==> src/rtl/input_debouncer.sv <==
// Per-bit synchronizer and tick-sampled debounce filter; outputs are levels plus one-cycle rise/fall pulses.
// Latency is at most 2 + STABLE_SAMPLES*TICK_DIV cycles from din to dout; there is no backpressure and outputs are always valid.
module input_debouncer #(
    parameter int WIDTH          = 8,
    parameter int TICK_DIV       = 65536,
    parameter int STABLE_SAMPLES = 4
) (
    input  logic             clk,
    input  logic             srst,
    input  logic [WIDTH-1:0] din,
    output logic [WIDTH-1:0] dout,
    output logic [WIDTH-1:0] rise,
    output logic [WIDTH-1:0] fall,
    output logic             tick
);

    localparam int CW = (TICK_DIV > 1) ? $clog2(TICK_DIV) : 1;
    localparam int MW = (STABLE_SAMPLES > 0) ? $clog2(STABLE_SAMPLES + 1) : 1;
    localparam logic [CW-1:0] CNT_LAST = CW'(TICK_DIV - 1);
    localparam logic [MW-1:0] M_LAST   = MW'(STABLE_SAMPLES - 1);

    logic [WIDTH-1:0] sync1;
    logic [WIDTH-1:0] sync2;
    logic [CW-1:0]    cnt;
    logic [MW-1:0]    m [WIDTH];

    assign tick = (cnt == CNT_LAST);

    always_ff @(posedge clk) begin
        if (srst) begin
            cnt <= '0;
        end else if (tick) begin
            cnt <= '0;
        end else begin
            cnt <= cnt + 1'b1;
        end
    end

    // m counts consecutive mismatching ticks; any matching cycle discards progress.
    always_ff @(posedge clk) begin
        if (srst) begin
            sync1 <= '0;
            sync2 <= '0;
            dout  <= '0;
            rise  <= '0;
            fall  <= '0;
            for (int i = 0; i < WIDTH; i++) begin
                m[i] <= '0;
            end
        end else begin
            sync1 <= din;
            sync2 <= sync1;
            for (int i = 0; i < WIDTH; i++) begin
                rise[i] <= 1'b0;
                fall[i] <= 1'b0;
                if (sync2[i] == dout[i]) begin
                    m[i] <= '0;
                end else if (tick) begin
                    if (m[i] == M_LAST) begin
                        dout[i] <= sync2[i];
                        rise[i] <= sync2[i];
                        fall[i] <= ~sync2[i];
                        m[i]    <= '0;
                    end else begin
                        m[i] <= m[i] + 1'b1;
                    end
                end
            end
        end
    end

endmodule

==> config.mk <==
export PLATFORM = asap7
export DESIGN_NAME = input_debouncer
export DESIGN_NICKNAME = d
export VERILOG_FILES = /design/src/rtl/input_debouncer.sv
export SDC_FILE = /design/constraint.sdc
export NUM_CORES = 1
export LEC_CHECK = 0
export BUFFER_PORTS_ARGS = -buffer_cell BUFx2_ASAP7_75t_R
export CORE_UTILIZATION = 55
export CORNER = BC
export CTS_BUF_LIST = BUFx8_ASAP7_75t_R BUFx16f_ASAP7_75t_R
export CTS_CLUSTER_DIAMETER = 20
export DETAILED_ROUTE_END_ITERATION = 10
export MAX_ROUTING_LAYER = M5
export PLACE_DENSITY_LB_ADDON = 0.1
export SLEW_MARGIN = 25
export SYNTH_ARGS = -nofsm -noshare
export SYNTH_HDL_FRONTEND = slang
export SYNTH_SLANG_ARGS = --single-unit
==> constraint.sdc <==
# times in ps, capacitances in fF
create_clock -name clk -period 220 [get_ports clk]
set_clock_uncertainty 5 [all_clocks]
set_input_delay 44 -clock clk [delete_from_list [all_inputs] [get_ports clk]]
set_output_delay 44 -clock clk [all_outputs]
set_load 2 [all_outputs]
==> results.toml, run 1 <==
[timing]
period_share_pct = 100
fmax_ghz = 4.55
hold_violations = 0
setup_ws_ps = 0.00633
final-max-slew-violation-count = 0
setup_violations = 0
rsz0062_at_grt = "yes"
slew_headroom_pct = 81.1
hold_ws_ps = 8.53
final.min_clock_period_ps = 220
worstMarginPinSlew_ps = 60.5

[route]
routed_via_density = 6.82
avgRoutedWirePerCell_um = 1.69
drt_drc_violations_left = 0
firstDrtPassIters = 4
routed_wl_um = 832
drtIter0Drc = 127
wl_m2_um = 332
vias = 3361
wl_m4_um = 64
antenna_left = 0
wl_m3_um = 408

[power_and_ir_drop]
p_leak_nw = 37.2
switching_share_pct = 21.8
pwr-share-comb_pct = 3.5
p_int_uw = 812
peakVddDrop_mv = 5.22
powerDensity_nw_per_um2 = 17400
power_switching_uw = 226
pwr-share-seq_pct = 54.0
p_clk_share_pct = 42.5

[grt]
grt_most_used_layer = "M2"
grt_usage_pct = 10.3
grtUsagem2_pct = 17.5
grt_max_degree = 31
use_m3_pct = 16.1
grt_pass1_wl_um = 1400
grt_pass1_vias = 3163
gr-total-overflow = 0
use_m4_pct = 2.09

[setup_path]
critPathMaxStageDelay_ps = 38
cp_num_buf_inv = 1
path_depth = 4
rrSetupSlack_ps = 6
startpoint = "cnt[4]"
r2r_cells = 7
cp_top_family = "simple AND/OR/NAND/NOR gates"
cp-start-kind = "register"
r2r_end = "cnt[14]"
end_kind = "primary output"
cp.required_ps = 171
crit_type = "reg2out"
crit_fanout = 2
worst_path_max_delay_cell = "DFFHQNx1"
r2r_start = "cnt[4]"
worstSetupEndpoint = "tick"
cp_data_arrival_time_ps = 171
crit_chain = "OR5x1, OR3x2, NOR2x2, BUFx3"

[place]
post-place-cells = 466
gp_congestion = 0.549
io_buffers = 34
dp_slack_ps = 10.2
dpl_cell_area_um2 = 56.4
hpwl_um = 564

[finish]
syn_to_final_growth_pct = 15.3
antennaDiodeCount = 0
fin_area_um2 = 59.7
fin_cells = 493
drive_gt1_share_pct = 40.7
layout.nets = 428

[floorplan]
rows = 35
fp.dieH_um = 11.7
core_region_area_um2 = 91.3
start_util_pct = 56.7
die_area_um2 = 137
num_io_pins = 35
die_w_um = 11.7

[synthesis]
ys_ff_latch = 80
avgSynthCellArea_um2 = 0.143
yosysTopAreaCell = "DFFHQNx1"
synthTopCellsByArea = "DFFHQNx1, OA211x2, AND3x1, INVx1, OA31x2"
syn_nets = 372
synthFlopType = "DFFHQNx1"
synth_top_area_share_pct = 45.0
async_flop_share_pct = 0
synthesis.area_um2 = 51.8
synth.distinct_cells = 28
synth.yosys.seq_area_share_pct = 45.0
netlist_top_cells_count = "DFFHQNx1, INVx1, OA211x2"
yosys_warnings = 1
syn-instance-count = 362
yosysMostFrequentCell = "DFFHQNx1"

[hold_path]
hp-class = "in2reg"

[clock_tree]
clkTransAtPathRegs_ps = 14
clock_sinks = 80
htreeDepth = 3
tritoncts = "built"
cts_hold_buf = 0
clk_latency_ps = 41
max-clock-path-buffers = 2
cts-buffers-inserted = 9
cts-root-buf = "BUFx8"

[flow_run]
cap_violations = 0

[run_status]
status = "finished clean"
layout by cell type, fill, tap and decap left out, types with 9 or more instances in the layout:
| cell type | instances |
|---|---|
| OA211x2 | 33 |
| DFFHQNx1 | 78 |
| NOR3x1 | 10 |
| OA21x2 | 9 |
| AND2x2 | 22 |
| AND3x1 | 25 |
| OA31x2 | 9 |
| NOR2x1 | 18 |
| OR5x1 | 10 |
| BUFx8 | 9 |
| BUFx3 | 29 |
| BUFx2 | 33 |
| XOR2x2 | 11 |
| AND4x1 | 16 |
| INVx1 | 51 |
registers in the layout, summed over array words and instances (netlist names):
signal / flops
cnt: 16
fall: 8
sync2: 8
dout: 8
sync1: 8
m: 24
rise: 8
timing repair:
action,CTS,global route
setup endpoints to repair,1,3
gates resized for setup,4,1
setup buffers,6,5
gates cloned,0,0
pin swaps,3,2
cells by family (layout without fill, tap and decap cells):
kind of cell	after synthesis	count (layout)	share of synthesized area [%]
DFF	80	80	45.0
and+or+nand+nor	130	130	25.2
buffers and inverters	68	129	7.43
xor gates and xnor gates	12	12	3.71
AOI/OAI and AO/OA	72	72	18.6
routing by layer:
metal	share of wire, %	vias up
M7	0	-
M6	0	0
M5	3.2	0
M4	7.7	37
M3	49	158
M2	40	1763
M1	-	1403
worst reg2reg max path: cells and delay by family (launching register included):
family	cells	stage delay [ps]
buf+inv	3	55
compound gates	1	18
flops	1	38
simple gates	3	87
cell type report:
| class | instances | area (um2) |
|---|---|---|
| inverter | 49 | 2.14 |
| tap | 70 | 2.04 |
| clock buffer | 10 | 1.90 |
| timing repair buffer | 64 | 5.23 |
| fill | 466 | 31.6 |
| multi-input combinational | 214 | 24.7 |
| clock inverter | 6 | 0.394 |
| sequential | 80 | 23.4 |
metrics by stage:
step | setup TNS, ps | utilization, % | power [mW]
after floorplan | 0 | - | 0.605
after CTS | -4.04 | 64.9 | 1.04
after detailed placement | 0 | 61.8 | 0.614
after global routing | -5.43 | 65.4 | 1.06
final | 0 | 65.4 | 1.04
after global placement | 0 | 61.8 | 0.613
worst min-delay path by stage:
| stage | end | from | depth (start not counted) | slack (ps) |
|---|---|---|---|---|
| global placement | sync2[3] | sync1[3] | 1 | 28 |
| global route | sync1[2] | din[2] | 2 | 7 |
| detailed placement | sync2[4] | sync1[4] | 1 | 28 |
| finish | sync1[2] | din[2] | 2 | 9 |
| CTS | sync1[2] | din[2] | 2 | 8 |
| floorplan | sync2[0] | sync1[0] | 1 | 28 |
power groups by stage:
stage	Sequential, mW	Combinational (mW)	Clock, mW
after floorplan	0.579	0.0264	0
after global placement	0.578	0.0356	0
after detailed placement	0.578	0.0358	0
after CTS	0.561	0.0359	0.445
after global routing	0.561	0.0383	0.460
final	0.560	0.0361	0.441
Note: power is estimated with default switching activity, not from simulation.
==> inputs of run 2 (changes only) <==
- CORE_ASPECT_RATIO: default -> 0.8
==> results.toml, run 2 (synthesized netlist as in run 1, its figures left out) <==
[grt]
use_m4_pct = 2.91
grt_pass1_wl_um = 1410
grt_usage_pct = 10.5
use_m3_pct = 15.4
grt_pass1_vias = 3127
grt_max_degree = 31
gr-total-overflow = 0
grtUsagem2_pct = 18.6
grt_most_used_layer = "M2"

[power_and_ir_drop]
power_switching_uw = 213
pwr-share-comb_pct = 3.5
p_int_uw = 787
p_leak_nw = 36.3
pwr-share-seq_pct = 56.1
powerDensity_nw_per_um2 = 17000
peakVddDrop_mv = 7.55
p_clk_share_pct = 40.4
switching_share_pct = 21.3

[clock_tree]
tritoncts = "built"
cts-buffers-inserted = 9
max-clock-path-buffers = 2
clock_sinks = 80
clk_latency_ps = 41
clkTransAtPathRegs_ps = 13
htreeDepth = 3
cts_hold_buf = 0
cts-root-buf = "BUFx8"

[place]
dp_slack_ps = 4.10
dpl_cell_area_um2 = 56.1
io_buffers = 34
hpwl_um = 569
gp_congestion = 0.544

[finish]
fin_area_um2 = 58.9
layout_common_cells = "DFFHQNx1, INVx1, OA211x2, BUFx2, BUFx3"
largestRegisters = "m (24), cnt (16)"
layout.nets = 425
drive_gt1_share_pct = 40.5
regMostFlops = "m"
antennaDiodeCount = 0
largest_reg_flops = 24
final_common_cell = "DFFHQNx1"
syn_to_final_growth_pct = 13.7

[floorplan]
die_area_um2 = 137
die_w_um = 12.9
start_util_pct = 57.3
fp.dieH_um = 10.7
rows = 31
core_region_area_um2 = 90.4
num_io_pins = 35

[route]
drt_drc_violations_left = 0
routed_via_density = 7.11
drtIter0Drc = 139
firstDrtPassIters = 4
wl_m4_um = 65
wl_m2_um = 362
vias = 3426
routed_wl_um = 859
wl_m3_um = 411
avgRoutedWirePerCell_um = 1.78
antenna_left = 0

[timing]
hold_violations = 0
final-max-slew-violation-count = 0
worstMarginPinSlew_ps = 55.1
setup_ws_ps = -6.51
final.min_clock_period_ps = 227
period_share_pct = 103
hold_ws_ps = 9.56
rsz0062_at_grt = "yes"
slew_headroom_pct = 82.8
fmax_ghz = 4.41
setup_violations = 1

[hold_path]
hp-class = "in2reg"

[setup_path]
cp.required_ps = 171
crit_type = "reg2out"
cp_data_arrival_time_ps = 178
crit_fanout = 3
cp-start-kind = "register"
end_kind = "primary output"

[run_status]
violations = "negative setup slack"
status = "finished with violations"

[flow_run]
cap_violations = 0
==> run 2: worst paths after layout <==
check                           startpoint        to  slack, ps  cells past startpoint
worst max-delay path                cnt[4]      tick         -7                      4
worst min-delay path                din[5]  sync1[5]         10                      2
worst max register to register      cnt[4]   cnt[14]          2                      7
worst min register to register    sync1[1]  sync2[1]         27                      1
==> run 2: layout make-up <==
cell class              instances  area (um2)
repair buffers                 61        4.86
flip-flops and latches         80        23.4
inverters                      49        2.14
fillers                       487        31.5
clock inverters                 6       0.321
well taps                      62        1.81
clock buffers                  10        1.75
multi-input cells             214        24.7
==> run 2: worst max-delay path, cell delays in order, from the launching register on <==
cell and delay, ps:
DFFHQNx1 39, OR5x2 43, OR3x2 30, NOR2x2 10
BUFx3 15
==> run 2: per-layer routing <==
| layer | up-vias | part of all wire [%] |
|---|---|---|
| M4 | 26 | 7.6 |
| M2 | 1865 | 42 |
| M7 | - | 0 |
| M1 | 1397 | - |
| M6 | 0 | 0 |
| M5 | 0 | 2.3 |
| M3 | 138 | 48 |
==> run 2: power groups by stage <==
stage	combinational (mW)	clock, mW	sequential, mW
floorplan	0.0264	0	0.579
global placement	0.0351	0	0.578
detailed placement	0.0352	0	0.578
CTS	0.0355	0.408	0.561
global route	0.0372	0.425	0.561
finish	0.0353	0.404	0.561
==> run 2: timing repair <==
item / CTS / global route
setup endpoints to repair: 1 / 4
endpoints found under the hold margin: 0 / 0
resized for setup: 6 / 0
pin swaps: 3 / 2
gates cloned: 0 / 0
setup buffers: 6 / 2
==> run 2: metrics by stage <==
step	total power [mW]	util (%)	TNS [ps]	std cells
after floorplan	0.605	-	0	362
after global placement	0.613	62.0	0	458
after detailed placement	0.613	62.0	0	458
after CTS	1.01	65.0	-9.38	480
after global routing	1.02	65.2	-16.7	482
final	1.00	65.2	-6.51	482
==> inputs of run 3 (changes only) <==
- BUFFER_PORTS_ARGS: -buffer_cell BUFx2_ASAP7_75t_R -> -buffer_cell BUFx3_ASAP7_75t_R
- CORE_ASPECT_RATIO: 0.8 -> default
==> results.toml, run 3 (synthesized netlist as in run 1, its figures left out) <==
[finish]
antennaDiodeCount = 0
fin_util_pct = 65.9
syn_to_final_growth_pct = 16.1
regMostFlops = "m"
drive_gt1_share_pct = 40.0
largestRegisters = "m (24), cnt (16)"
fin_area_um2 = 60.2
layout.nets = 422
largest_reg_flops = 24
nFillCells = 482
final_common_cell = "DFFHQNx1"
layout_common_cells = "DFFHQNx1, BUFx3, INVx1, OA211x2, AND3x1"

[grt]
use_m3_pct = 15.6
grt_pass1_wl_um = 1410
grt_pass1_vias = 3117
gr-total-overflow = 0
use_m4_pct = 1.91
grt_most_used_layer = "M2"
grtUsagem2_pct = 17.9
grt_max_degree = 31
grt_usage_pct = 10.3

[floorplan]
die_w_um = 11.7
core_region_area_um2 = 91.3
start_util_pct = 56.7
fp.dieH_um = 11.7
die_area_um2 = 137
rows = 35
num_io_pins = 35

[clock_tree]
clock_sinks = 80
clk_latency_ps = 41
tritoncts = "built"
cts-root-buf = "BUFx8"
htreeDepth = 3
clkTransAtPathRegs_ps = 14
max-clock-path-buffers = 2
cts_hold_buf = 0
cts-buffers-inserted = 9

[run_status]
status = "finished with violations"
violations = "negative setup slack"

[place]
hpwl_um = 570
dp_slack_ps = 8.35
gp_congestion = 0.556
dpl_cell_area_um2 = 56.8
io_buffers = 34

[setup_path]
cp-start-kind = "register"
cp.required_ps = 171
crit_type = "reg2out"
cp_data_arrival_time_ps = 177
critPathMaxStageDelay_ps = 39
end_kind = "primary output"
worst_path_max_delay_cell = "DFFHQNx1"
crit_fanout = 2
r2r_cells = 5
crit_chain = "OR5x1, OR3x2, NOR2x2, BUFx3"

[timing]
final.min_clock_period_ps = 226
setup_violations = 1
worstMarginPinSlew_ps = 60.9
final-max-slew-violation-count = 0
slew_headroom_pct = 81.0
setup_tns_ps = -6.18
setup_ws_ps = -6.18
hold_violations = 0
rsz0062_at_grt = "yes"
period_share_pct = 103
fmax_ghz = 4.42

[power_and_ir_drop]
powerDensity_nw_per_um2 = 17500
peakVddDrop_mv = 5.43
fin_total_pwr_mw = 1.05
p_leak_nw = 37.3

[hold_path]
holdPathStages = 2
hp-class = "in2reg"

[route]
routed_wl_um = 843
routed_via_density = 6.88
drtIter0Drc = 100
avgRoutedWirePerCell_um = 1.73
firstDrtPassIters = 3
antenna_left = 0
vias = 3350
drt_drc_violations_left = 0

[flow_run]
cap_violations = 0
==> run 3: changes by cell type in the layout (fill, tap and decap cells not counted), moves of 2 or more <==
cell | previous run | this run
BUFx2 | 33 | 0
BUFx6f | 0 | 2
INVx1 | 51 | 49
INVx6 | 0 | 3
INVx2 | 4 | 0
BUFx3 | 28 | 56
==> run 3: worst paths after layout <==
path | slack [ps] | startpoint | to
max | -6 | cnt[0] | tick
max reg2reg | 2 | cnt[0] | dout[0]
min reg2reg | 28 | sync1[2] | sync2[2]
min | 7 | din[2] | sync1[2]
==> run 3: layout make-up <==
class	count	area (um2)	area share, %
sequential	80	23.4	38.8
inverter	49	2.14	3.56
clock inverter	7	1.20	1.99
clock buffer	9	1.57	2.62
multi-input combinational	214	24.7	41.0
tap	70	2.04	3.39
timing repair buffer	58	5.19	8.63
==> run 3: per-stage QoR <==
| stage | instances | hold WS (ps) |
|---|---|---|
| CTS | 487 | 6.53 |
| global placement | 465 | 28.1 |
| global route | 487 | 5.61 |
| floorplan | 362 | 27.8 |
| finish | 487 | 7.33 |
| detailed placement | 465 | 28.1 |
==> run 3: critical path: cells and delay by family (launching register included) <==
kind          cells  cell delay (ps)
buf+inv           1               16
simple gates      3               79
flops             1               39
==> run 3: timing repair <==
item,CTS,global route
endpoints found under the setup margin,1,15
pin swaps,2,0
resized for setup,3,0
endpoints found under the hold margin,0,0
setup buffers,6,0
==> run 3: layer usage <==
layer / wire length (um) / share of wire (%)
M7: 0 / 0
M6: 0 / 0
M5: 30 / 3.6
M4: 58 / 6.9
M3: 400 / 47
M2: 354 / 42
==> run 3: power breakdown <==
part	leakage (nW)	internal (mW)	switching (mW)	total (mW)
Clock	2.00	0.214	0.241	0.455
Combinational	22.1	0.0208	0.0165	0.0373
Sequential	13.2	0.554	0.00597	0.560
